===== config.mk =====
export PLATFORM = asap7
export DESIGN_NAME = fpdiv_seq
export DESIGN_NICKNAME = d
export VERILOG_FILES = /design/src/rtl/fpdiv_seq.sv
export SDC_FILE = /design/constraint.sdc
export NUM_CORES = 1
export LEC_CHECK = 0
export BUFFER_PORTS_ARGS = -buffer_cell BUFx2_ASAP7_75t_R
export CAP_MARGIN = 20
export CORE_AREA = 1.2 1.2 16.4 16.6
export CORNER = TC
export DETAILED_ROUTE_END_ITERATION = 7
export DIE_AREA = 0 0 17.6 17.8
export GPL_TIMING_DRIVEN = 0
export PLACE_DENSITY = 0.91
export SETUP_SLACK_MARGIN = 20.0
export SLEW_MARGIN = 20
export SYNTH_ARGS = -nofsm -noshare
export SYNTH_HDL_FRONTEND = slang
export SYNTH_SLANG_ARGS = --single-unit

===== constraint.sdc =====
# times in ps, capacitances in fF
create_clock -name clk -period 480 [get_ports clk]
set_clock_uncertainty 5 [all_clocks]
set_input_delay 24 -clock clk [delete_from_list [all_inputs] [get_ports clk]]
set_output_delay 24 -clock clk [all_outputs]
set_load 2 [all_outputs]

===== src/rtl/fpdiv_seq.sv =====
// Sequential floating-point divider: radix-2 restoring mantissa division, one quotient bit per clock.
// Define FPDIV_RNE_EN for round-to-nearest-even (one extra iteration); otherwise results truncate.
module fpdiv_seq #(
  parameter int EXPW = 8,
  parameter int MANW = 23
) (
  input  logic               clk,
  input  logic               rst,
  input  logic               start,
  input  logic [EXPW+MANW:0] opa,
  input  logic [EXPW+MANW:0] opb,
  input  logic [EXPW-1:0]    bias,
  output logic               busy,
  output logic               done,
  output logic [EXPW+MANW:0] result,
  output logic               dz,
  output logic               invalid,
  output logic               ovf,
  output logic               unf
);

  localparam int FW = EXPW + MANW + 1;
`ifdef FPDIV_RNE_EN
  localparam int NITER = MANW + 3;
`else
  localparam int NITER = MANW + 2;
`endif
  localparam int CW = $clog2(NITER + 1);

  localparam logic signed [EXPW+1:0] EMAX = {2'b00, {EXPW{1'b1}}};
  localparam logic signed [EXPW+1:0] EONE = {{(EXPW+1){1'b0}}, 1'b1};
  localparam logic [FW-1:0]          QNAN = {1'b0, {EXPW{1'b1}}, 1'b1, {(MANW-1){1'b0}}};

  typedef enum logic [1:0] {IDLE, DIV, NORM, FIN} state_t;
  typedef enum logic [2:0] {CL_NUM, CL_NAN, CL_INV, CL_DZ, CL_INF, CL_ZERO} class_t;

  state_t                  state;
  class_t                  cls;
  class_t                  clsin;
  logic                    sgn;
  logic signed [EXPW+1:0]  expv;
  logic [MANW+1:0]         rem;
  logic [MANW:0]           dvs;
  logic [NITER-1:0]        quo;
  logic [CW-1:0]           cnt;

  logic [EXPW-1:0]         ea, eb;
  logic [MANW-1:0]         ma, mb;
  logic                    azero, ainf, anan, bzero, binf, bnan;

  logic                    geq;
  logic [MANW:0]           diff;

  logic [MANW-1:0]         mann;
  logic signed [EXPW+1:0]  expn;
  logic [FW-1:0]           resn;
  logic                    ovfn, unfn;
`ifdef FPDIV_RNE_EN
  logic                    guard, stk;
  logic [MANW:0]           sum;
`endif

  assign ea = opa[FW-2:MANW];
  assign eb = opb[FW-2:MANW];
  assign ma = opa[MANW-1:0];
  assign mb = opb[MANW-1:0];

  assign azero = (ea == '0);
  assign bzero = (eb == '0);
  assign ainf  = (ea == '1) && (ma == '0);
  assign binf  = (eb == '1) && (mb == '0);
  assign anan  = (ea == '1) && (ma != '0);
  assign bnan  = (eb == '1) && (mb != '0);

  // Operand class is fixed at accept; the divider still runs so latency never depends on it.
  always_comb begin
    clsin = CL_NUM;
    if (anan || bnan)
      clsin = CL_NAN;
    else if ((azero && bzero) || (ainf && binf))
      clsin = CL_INV;
    else if (bzero && !ainf)
      clsin = CL_DZ;
    else if (ainf)
      clsin = CL_INF;
    else if (azero || binf)
      clsin = CL_ZERO;
  end

  // Partial remainder stays below 2*d, so the subtraction result always fits MANW+1 bits.
  assign geq  = (rem >= {1'b0, dvs});
  assign diff = geq ? (rem[MANW:0] - dvs) : rem[MANW:0];

  always_comb begin
    mann = '0;
    expn = expv;
    resn = '0;
    ovfn = 1'b0;
    unfn = 1'b0;
`ifdef FPDIV_RNE_EN
    guard = 1'b0;
    stk   = (rem != '0);
    if (quo[NITER-1]) begin
      mann  = quo[MANW+1:2];
      guard = quo[1];
      stk   = (rem != '0) | quo[0];
    end else begin
      mann  = quo[MANW:1];
      guard = quo[0];
      expn  = expv - EONE;
    end
    sum  = {1'b0, mann} + {{MANW{1'b0}}, guard & (stk | mann[0])};
    mann = sum[MANW-1:0];
    if (sum[MANW])
      expn = expn + EONE;
`else
    if (quo[NITER-1]) begin
      mann = quo[MANW:1];
    end else begin
      mann = quo[MANW-1:0];
      expn = expv - EONE;
    end
`endif
    case (cls)
      CL_NAN, CL_INV: resn = QNAN;
      CL_DZ, CL_INF:  resn = {sgn, {EXPW{1'b1}}, {MANW{1'b0}}};
      CL_ZERO:        resn = {sgn, {(FW-1){1'b0}}};
      default: begin
        if (expn >= EMAX) begin
          resn = {sgn, {EXPW{1'b1}}, {MANW{1'b0}}};
          ovfn = 1'b1;
        end else if (expn[EXPW+1] || (expn == '0)) begin
          resn = {sgn, {(FW-1){1'b0}}};
          unfn = 1'b1;
        end else begin
          resn = {sgn, expn[EXPW-1:0], mann};
        end
      end
    endcase
  end

  always_ff @(posedge clk) begin
    if (rst) begin
      state   <= IDLE;
      cls     <= CL_NUM;
      busy    <= 1'b0;
      done    <= 1'b0;
      result  <= '0;
      dz      <= 1'b0;
      invalid <= 1'b0;
      ovf     <= 1'b0;
      unf     <= 1'b0;
      sgn     <= 1'b0;
      expv    <= '0;
      rem     <= '0;
      dvs     <= '0;
      quo     <= '0;
      cnt     <= '0;
    end else begin
      case (state)
        IDLE: begin
          if (start) begin
            state   <= DIV;
            busy    <= 1'b1;
            dz      <= 1'b0;
            invalid <= 1'b0;
            ovf     <= 1'b0;
            unf     <= 1'b0;
            cls     <= clsin;
            sgn     <= opa[FW-1] ^ opb[FW-1];
            expv    <= $signed({2'b00, ea}) - $signed({2'b00, eb}) + $signed({2'b00, bias});
            rem     <= {2'b01, ma};
            dvs     <= {1'b1, mb};
            quo     <= '0;
            cnt     <= '0;
          end
        end
        DIV: begin
          quo <= {quo[NITER-2:0], geq};
          rem <= {diff, 1'b0};
          cnt <= cnt + 1'b1;
          if (cnt == CW'(NITER - 1))
            state <= NORM;
        end
        NORM: begin
          state   <= FIN;
          done    <= 1'b1;
          result  <= resn;
          dz      <= (cls == CL_DZ);
          invalid <= (cls == CL_INV);
          ovf     <= ovfn;
          unf     <= unfn;
        end
        FIN: begin
          state <= IDLE;
          done  <= 1'b0;
          busy  <= 1'b0;
        end
        default: state <= IDLE;
      endcase
    end
  end

endmodule


==> run metrics, run 1 <==
TritonRoute pass-1 iters 4; first-pass GRT wire length 5.220 mm; CTS root buffer BUFx4; WL M3 1.665 mm; sequential fraction of the synthesis area 28.61%; Crit path largest cell delay 64 ps; worst hold path type in -> reg; fin nets 1375; deepest clock path buffer count 2; post-synthesis cell area 135.6 um^2; Reg-to-Reg Start rem[16]$_SDFFE_PP0P_; placed insts 1318; WL M2 1.036 mm; Placer Congestion 0.6224; Clock Latency Late Sink 85 ps; reg2reg path depth 12; synth warn 1; register bit count reported by yosys 133; dpl cell area 146.8 um^2; CTS Buf Count 17; post-synth cell types 46; CTS Hold Buffers Added 65; Power Density 9211 nW/um^2; n_diodes 0; CP arrival 518 ps; Post-CTS Setup Bufs 0; Remaining DRCs 0; Worst path slowest cell DFFHQNx1; launch point of the critical path rem[16]$_SDFFE_PP0P_; headroom to the max-slew limit 71.63%; post-cts gate resize count 0; I/O pin count 113; H-tree lvl count 4; CP Buf/Inv Count 3; Routed WL per cell 2.361 um; asr flop ratio synth 0%; Leakage 138.7 nW; Crit path max-delay family compound AO/OA/AOI/OAI gates; clock sinks 133; WP depth 12; cells after synthesis 1097; synth-to-layout area growth 16.68%; dpl hpwl 2.477 mm; Finished Layout Cells 1418; die area 313.3 um^2; Mapped Nets 1178; CP Cell Sequence XNOR2x2 > AND2x2 > AO32x1 > AO32x1 > AO221x1 > AO21x1 > BUFx6f > BUFx12f > AND4x1 > OA211x2 > OR4x1 > INVx2; Tcrit/Tclk final 94.25%; Worst setup endpoint rem[23]$_SDFFE_PP0P_; antenna viol nets, final 0; Final Util 69.18%; FILL cells 1016; total wire length 3.348 mm; crit path kind reg -> reg; status finished, final reports clean; most common cell after layout, fill and taps aside BUFx2; Final Slew Violations 0; most frequent cells in the layout BUFx2 (247), INVx1 (145), DFFHQNx1 (133); Fin. Hold Viols 0; largest net degree at the start of global routing 17; Core Footprint 228.6 um^2; Port Buffers 109; grt ovf 0; Die Y 17.80 um; vias in the first global route 10548; final instance area 158.2 um^2; critical path endpoint category flip-flop; chip width 17.60 um; total track usage 12.83%; Starting Density 59.29%; CP Max Fanout 10; layout cell share with drive strength beyond 1 47.24%; routed vias/inst 8.075; crit path launch type flip-flop; FP Rows 56; Max-cap violations 0; CP required 546 ps; Clk pin slew, worst setup/hold paths 15 ps; Most used DFF post-synth DFFHQNx1; DR vias 11451; total chip power 1.457 mW; Syn Area/Cell 0.1236 um^2; M4 routed WL 468 um; maximum VDD drop 4.975 mV; unrepaired setup endpoints after global routing no; Setup-failing EPs final 0; min Tclk post-route 452.4 ps; Slew @ Worst Pin 90.79 ps; flop-to-flop setup slack 28 ps; Sum Neg Setup Slack 0 ps; CTS tree done; Peak Freq 2210 MHz; Initial DRC Count 333; R2R Path End rem[23]$_SDFFE_PP0P_; Most Frequent Cell on Critical Path AO32x1
## logic make-up after synthesis
logic type	count (synthesis)	synth area share, %
AOI/OAI and AO/OA	340	29.73
DFF	133	28.61
and+or+nand+nor	302	20.72
buffers and inverters	223	9.283
adders and majority gates	23	2.549
xor gates and xnor gates	76	9.110
## per-layer routing
layer  share of wire (%)  GRT usage (%)  vias up
M7                 0.060              0        -
M6                  0.12              0        2
M5                   5.1          4.501        7
M4                    14          3.479      177
M3                    50          26.79     1056
M2                    31          27.58     5959
M1                     -              -     4250
## metrics by stage
step | setup slack [ps] | hold slack (ps)
finish | 27.59 | 0.7392
global placement | -34.19 | 55.45
CTS | 37.19 | 0.5732
detailed placement | -40.44 | 55.18
floorplan | 21.24 | 38.40
global route | 21.92 | 0.1067
## worst register-to-register path: stages, from the launching register on
cell and delay (ps):
DFFHQNx1 64, XNOR2x2 49, AND2x2 27, AO32x1 37, AO32x1 41, AO221x1 38, AO21x1 28, BUFx6f 23
BUFx12f 27, AND4x1 23, OA211x2 31, OR4x1 40, INVx2 9
## final cells by class
type	instances	area, um^2	area share, %
Buffer	75	6.065	3.835
Clock buffer	26	5.657	3.577
Clock inverter	5	0.7144	0.4517
Inverter	148	6.517	4.121
Multi-Input combinational cell	741	84.18	53.23
Sequential cell	133	38.78	24.52
Tap cell	112	3.266	2.065
Timing Repair Buffer	178	12.98	8.204
## state kept, by name (all words and copies together) (netlist names)
name / cells
busy: 1
cls: 3
cnt: 5
done: 1
dvs: 24
dz: 1
expv: 10
invalid: 1
ovf: 1
quo: 25
rem: 25
result: 32
sgn: 1
state: 2
unf: 1
## synthesized netlist by cell type, types with 4 or more instances
cell type  count  share of area [%]
AND4x1         7               0.53
AO22x1         9               0.87
OR3x1         31                2.0
OR5x1          9               0.77
BUFx2         66                3.5
OAI22x1        7               0.75
OA211x2      110                9.5
NOR3x1         4               0.47
OAI21x1       17                1.5
FAx1           6               0.90
AND2x2        75                4.8
XOR2x2        16                1.9
OA31x2         6               0.97
AO221x1       25                2.7
NAND2x1       76                4.9
AND5x1         6               0.52
AOI21x1       21                1.8
OA21x2        29                2.2
AO32x1        34                2.9
DFFHQNx1     133                 29
BUFx6f         4               0.43
AND3x1        25                1.6
NOR2x1        21                1.4
AOI211x1       5               0.65
INVx1        145                4.7
AO21x1        64                4.1
XNOR2x2       49                5.8
AOI221x1       5               0.75
XNOR2x1       11                1.4
OR2x2         17                1.1
OR4x1         22                1.7
MAJx2         17                1.6
## worst min path at each step
stage | startpoint | endpoint | slack (ps) | depth (start not counted)
finish | opa[0] | rem[0]$_SDFFE_PP0P_ | 0.7 | 4
global route | opb[10] | dvs[10]$_SDFFE_PP0P_ | 0.1 | 4
CTS | opa[3] | rem[3]$_SDFFE_PP0P_ | 0.6 | 3
detailed placement | result[23]$_SDFFE_PP0P_ | result[23]$_SDFFE_PP0P_ | 55 | 1
global placement | result[23]$_SDFFE_PP0P_ | result[23]$_SDFFE_PP0P_ | 55 | 1
floorplan | opb[14] | dvs[14]$_SDFFE_PP0P_ | 38 | 1
## report_power, final
part / switching (mW) / internal (mW) / total [mW]
Clock: 0.145 / 0.253 / 0.398
Sequential: 0.0349 / 0.379 / 0.413
Combinational: 0.318 / 0.327 / 0.645
Power figures use the tool's default switching activity.
==> run 2, diff against run 1 <==
Settings changed: PLACE_DENSITY 0.91 to 0.9.
==> run 2 against run 1 <==
Sequential power about the same. Critical path depth unchanged. Via count increased by 0.80%. First-iteration DRC count increased by 9.9%. Clock power decreased by 12%. Critical endpoint unchanged.
==> run metrics, run 2 (synthesis results as in run 1) <==
TritonRoute pass-1 iters 4; Die Y 17.80 um; CP arrival 521 ps; placed insts 1318; Tcrit/Tclk final 94.55%; CP Max Fanout 10; DR vias 11543; switching portion of total power 36.55%; routed vias/inst 8.095; GR Layer Usage M3 27.61%; total wire length 3.395 mm; chip width 17.60 um; first-pass GRT wire length 5.289 mm; M2 usage 27.50%; GRT busiest layer M3; P_int 0.8970 mW; I/O pin count 113; most common cell after layout, fill and taps aside BUFx2; crit path launch type flip-flop; Fin. Hold Viols 0; Initial DRC Count 366; Most Frequent Cell on Critical Path AO32x1; largest reg by FF count result; CP Cell Sequence XNOR2x2 > AND2x2 > AO32x1 > AO32x1 > AO221x1 > AO21x1 > BUFx6f > BUFx12f > AND4x1 > OA211x2 > OR4x1 > INVx2; Crit path largest cell delay 66 ps; Logic pwr share 45.9%; Routed WL per cell 2.381 um; Largest regs result: 32 flops, quo: 25 flops, rem: 25 flops; Port Buffers 109; critical path endpoint category flip-flop; min Tclk post-route 453.9 ps; Core Footprint 228.6 um^2; vias in the first global route 10682; antenna viol nets, final 0; die area 313.3 um^2; unrepaired setup endpoints after global routing no; grt ovf 0; Clk pin slew, worst setup/hold paths 17 ps; Post-CTS Setup Bufs 0; Finished Layout Cells 1426; CP Buf/Inv Count 3; Setup-failing EPs final 0; status finished, final reports clean; Peak Freq 2203 MHz; Crit path max-delay family compound AO/OA/AOI/OAI gates; M4 GRT Util 3.693%; headroom to the max-slew limit 72.84%; largest net degree at the start of global routing 17; Slew @ Worst Pin 86.92 ps; maximum VDD drop 3.746 mV; Switch Pwr 0.5168 mW; post-cts gate resize count 0; Placer Congestion 0.6293; Max-cap violations 0; synth-to-layout area growth 16.78%; Worst path slowest cell DFFHQNx1; Starting Density 59.29%; Power Density 8933 nW/um^2; layout cell share with drive strength beyond 1 47.56%; Clock Latency Late Sink 87 ps; Final Slew Violations 0; sequential power share 29.2%; FP Rows 56; deepest clock path buffer count 2; worst hold path type in -> reg; total chip power 1.414 mW; n_diodes 0; CP required 547 ps; H-tree lvl count 4; CTS root buffer BUFx4; total track usage 12.93%; CTS Buf Count 17; most frequent cells in the layout BUFx2 (251), INVx1 (145), DFFHQNx1 (133); CTS Hold Buffers Added 72; CTS tree done; clock sinks 133; power share of the clock group 24.9%; FILL cells 1032; fin nets 1382; max reg flops 32; crit path kind reg -> reg; Leakage 137.8 nW; Remaining DRCs 0; dpl hpwl 2.466 mm
run 2: stage by stage:
| step | area (um^2) | hold WS (ps) | worst slack (ps) | TNS (ps) | util [%] |
|---|---|---|---|---|---|
| 3_5_place_dp | 146.8 | 55.98 | -46.41 | -67.12 | 64.20 |
| 2_1_floorplan | 135.6 | 38.40 | 21.24 | 0 | - |
| 3_3_place_gp | 146.8 | 55.58 | -38.08 | -49.84 | 64.20 |
| 4_1_cts | 158.0 | 0.07964 | 40.45 | 0 | 69.11 |
| 6_report | 158.3 | 1.496 | 26.14 | 0 | 69.24 |
| 5_1_grt | 158.3 | 0.3441 | 22.49 | 0 | 69.24 |
run 2: worst reg2reg max path: cells and delay by family, from the launching register on:
| kind | cells | stage delay, ps |
|---|---|---|
| AO/OA/AOI/OAI | 5 | 176 |
| buffers and inverters | 3 | 56 |
| XOR/XNOR | 1 | 50 |
| flip-flops | 1 | 66 |
| AND/OR/NAND/NOR | 3 | 89 |
run 2: power groups by stage:
| stage | clock [mW] | combinational (mW) | sequential [mW] |
|---|---|---|---|
| 6_report | 0.352 | 0.649 | 0.413 |
| 4_1_cts | 0.349 | 0.634 | 0.412 |
| 3_5_place_dp | 0 | 0.620 | 0.423 |
| 2_1_floorplan | 0 | 0.538 | 0.418 |
| 3_3_place_gp | 0 | 0.614 | 0.422 |
| 5_1_grt | 0.361 | 0.667 | 0.415 |
run 2: final cells by class:
cell class / count / area, um^2 / area share, %
multi-input combinational: 741 / 84.18 / 53.18
sequential: 133 / 38.78 / 24.50
timing repair buffer: 185 / 13.49 / 8.520
inverter: 148 / 6.517 / 4.117
buffer: 75 / 6.065 / 3.832
clock buffer: 20 / 4.039 / 2.551
tap: 112 / 3.266 / 2.063
clock inverter: 12 / 1.954 / 1.234
run 2: layer usage:
| metal | wire [um] | part of all wire [%] |
|---|---|---|
| M3 | 1693 | 50 |
| M6 | 0 | 0 |
| M2 | 1048 | 31 |
| M5 | 168 | 4.9 |
| M7 | 0 | 0 |
| M4 | 485 | 14 |
run 2: worst paths after layout:
kind / to / cells after the start / from / slack [ps]
setup reg to reg: rem[23]$_SDFFE_PP0P_ / 12 / dvs[16]$_SDFFE_PP0P_ / 26
setup / recovery: rem[23]$_SDFFE_PP0P_ / 12 / dvs[16]$_SDFFE_PP0P_ / 26
hold reg to reg: result[23]$_SDFFE_PP0P_ / 1 / result[23]$_SDFFE_PP0P_ / 56
hold / removal: expv[4]$_SDFFE_PP0P_ / 4 / bias[4] / 1
==> run 3, diff against run 2 <==
Settings changed: CORE_AREA 1.2 1.2 16.4 16.6 to 1.5 1.5 16.7 16.9, DIE_AREA 0 0 17.6 17.8 to 0 0 18.2 18.4, RECOVER_POWER set to 100.
==> run 3 against run 2 <==
Cell count shrank 0.28%. Power grew 1.7%. Register-to-register slack lost 8 ps. Critical endpoint unchanged. Largest power group unchanged. Highest routed layer is now M6. Clock power grew 8.2%. First-iteration DRC count shrank 7.7%. Maximum frequency shrank 1.7%. Wire length grew 0.56%. Worst setup slack lost 7.7 ps. Worst hold slack gained 0.065 ps. Sequential share of layout area grew 0.056 points. Count of clock-buffer cells in the layout grew 5.
==> run metrics, run 3 (synthesis results as in run 1) <==
most frequent cells in the layout BUFx2 (253), INVx1 (146), DFFHQNx1 (133); Die Y 18.40 um; GRT busiest layer M3; max reg flops 32; clock sinks 133; dpl hpwl 2.505 mm; final instance area 157.9 um^2; crit path kind reg -> reg; Sum Neg Setup Slack 0 ps; multi-input logic area 84.04 um^2; Remaining DRCs 0; deepest clock path buffer count 2; synth-to-layout area growth 16.51%; GR Layer Usage M3 25.39%; Clock Latency Late Sink 86 ps; TritonRoute pass-1 iters 4; CP Max Fanout 10; largest reg by FF count result; Setup-failing EPs final 0; Routed WL per cell 2.401 um; total track usage 12.12%; Placer Congestion 0.6048; maximum VDD drop 3.782 mV; min Tclk post-route 461.5 ps; n_diodes 0; R2R Path End rem[23]$_SDFFE_PP0P_; FP Rows 56; H-tree lvl count 4; chip width 18.20 um; min-delay src bias[1]; first-pass GRT wire length 5.233 mm; Starting Density 59.08%; Core Footprint 229.4 um^2; Clk pin slew, worst setup/hold paths 15 ps; grt ovf 0; FILL cells 1037; CTS tree done; layout cell share with drive strength beyond 1 47.10%; unrepaired setup endpoints after global routing no; most common cell after layout, fill and taps aside BUFx2; M2 usage 25.37%; largest net degree at the start of global routing 17; crit path launch type flip-flop; Port Buffers 109; Peak Freq 2167 MHz; Initial DRC Count 338; CTS root buffer BUFx4; headroom to the max-slew limit 72.74%; reg2reg path depth 13; dpl cell area 146.8 um^2; fin nets 1379; CTS Buf Count 17; Slew @ Worst Pin 87.22 ps; CP arrival 527 ps; vias in the first global route 10476; M4 GRT Util 3.480%; Fin. Hold Viols 0; antenna viol nets, final 0; Hold Path Sink expv[1]$_SDFFE_PP0P_; die area 334.9 um^2; Tcrit/Tclk final 96.15%; Leakage 138.1 nW; Power Density 9106 nW/um^2; worst hold path type in -> reg; CP required 546 ps; Reg-to-Reg Start dvs[15]$_SDFFE_PP0P_; status finished, final reports clean; Largest regs result: 32 flops, quo: 25 flops, rem: 25 flops; Final Slew Violations 0; I/O pin count 113; DR vias 11402; routed vias/inst 8.018; total wire length 3.414 mm; hold-critical path depth 4; Max-cap violations 0; flop-to-flop setup slack 18 ps; Seq. cell area 38.78 um^2; critical path endpoint category flip-flop
run 3: through the flow:
stage / setup WS [ps] / util [%] / cells / power [mW] / hold WS (ps)
floorplan: 21.24 / - / 1097 / 0.9560 / 38.40
global placement: -38.01 / 63.97 / 1318 / 1.036 / 55.55
detailed placement: -44.80 / 63.97 / 1318 / 1.043 / 56.06
CTS: 37.81 / 68.82 / 1418 / 1.428 / 0.03490
global route: 13.49 / 68.84 / 1422 / 1.469 / 0.5448
finish: 18.46 / 68.84 / 1422 / 1.438 / 1.561
run 3: report_power, final:
group | switching, mW | internal, mW
clock network | 0.143 | 0.238
logic | 0.318 | 0.326
registers | 0.0346 | 0.379
total | 0.495 | 0.943
run 3: timing repair:
action	in CTS	in global routing
hold buffers	69	4
hold endpoints to repair	55	4
resized for setup	0	0
setup buffers	0	0
run 3: routing by layer:
| metal | routed length (um) | part of all wire (%) | up-vias |
|---|---|---|---|
| M4 | 454 | 13 | 180 |
| M7 | 0 | 0 | - |
| M1 | - | - | 4257 |
| M6 | 3 | 0.088 | 0 |
| M2 | 1064 | 31 | 5952 |
| M3 | 1702 | 50 | 1009 |
| M5 | 189 | 5.5 | 4 |
run 3: worst max-delay path, stage by stage, from the launching register on:
cell and delay [ps]:
DFFHQNx1 52, BUFx2 35, XNOR2x1 33, AND2x2 28
AO32x1 37, AO32x1 39, AO221x1 37, AO21x1 29
BUFx6f 24, BUFx12f 21, AND4x1 20, OA211x2 31
OR4x1 39, INVx2 9
run 3: layout make-up:
| cell class | count | area share (%) |
|---|---|---|
| inverters | 148 | 4.117 |
| clock inverters | 6 | 0.4985 |
| repair buffers | 182 | 8.401 |
| multi-input cells | 741 | 53.21 |
| clock buffers | 25 | 3.360 |
| plain buffers | 75 | 3.785 |
| well taps | 112 | 2.068 |
| flip-flops and latches | 133 | 24.56 |
run 3: how the worst max path moves through the flow:
stage	startpoint	endpoint	cells past startpoint
6_report	dvs[15]$_SDFFE_PP0P_	rem[23]$_SDFFE_PP0P_	13
5_1_grt	expv[0]$_SDFFE_PP0P_	result[22]$_SDFFE_PP0P_	11
4_1_cts	expv[0]$_SDFFE_PP0P_	result[22]$_SDFFE_PP0P_	11
3_5_place_dp	opb[23]	expv[8]$_SDFFE_PP0P_	14
3_3_place_gp	opb[23]	expv[8]$_SDFFE_PP0P_	14
2_1_floorplan	opb[23]	expv[8]$_SDFFE_PP0P_	13
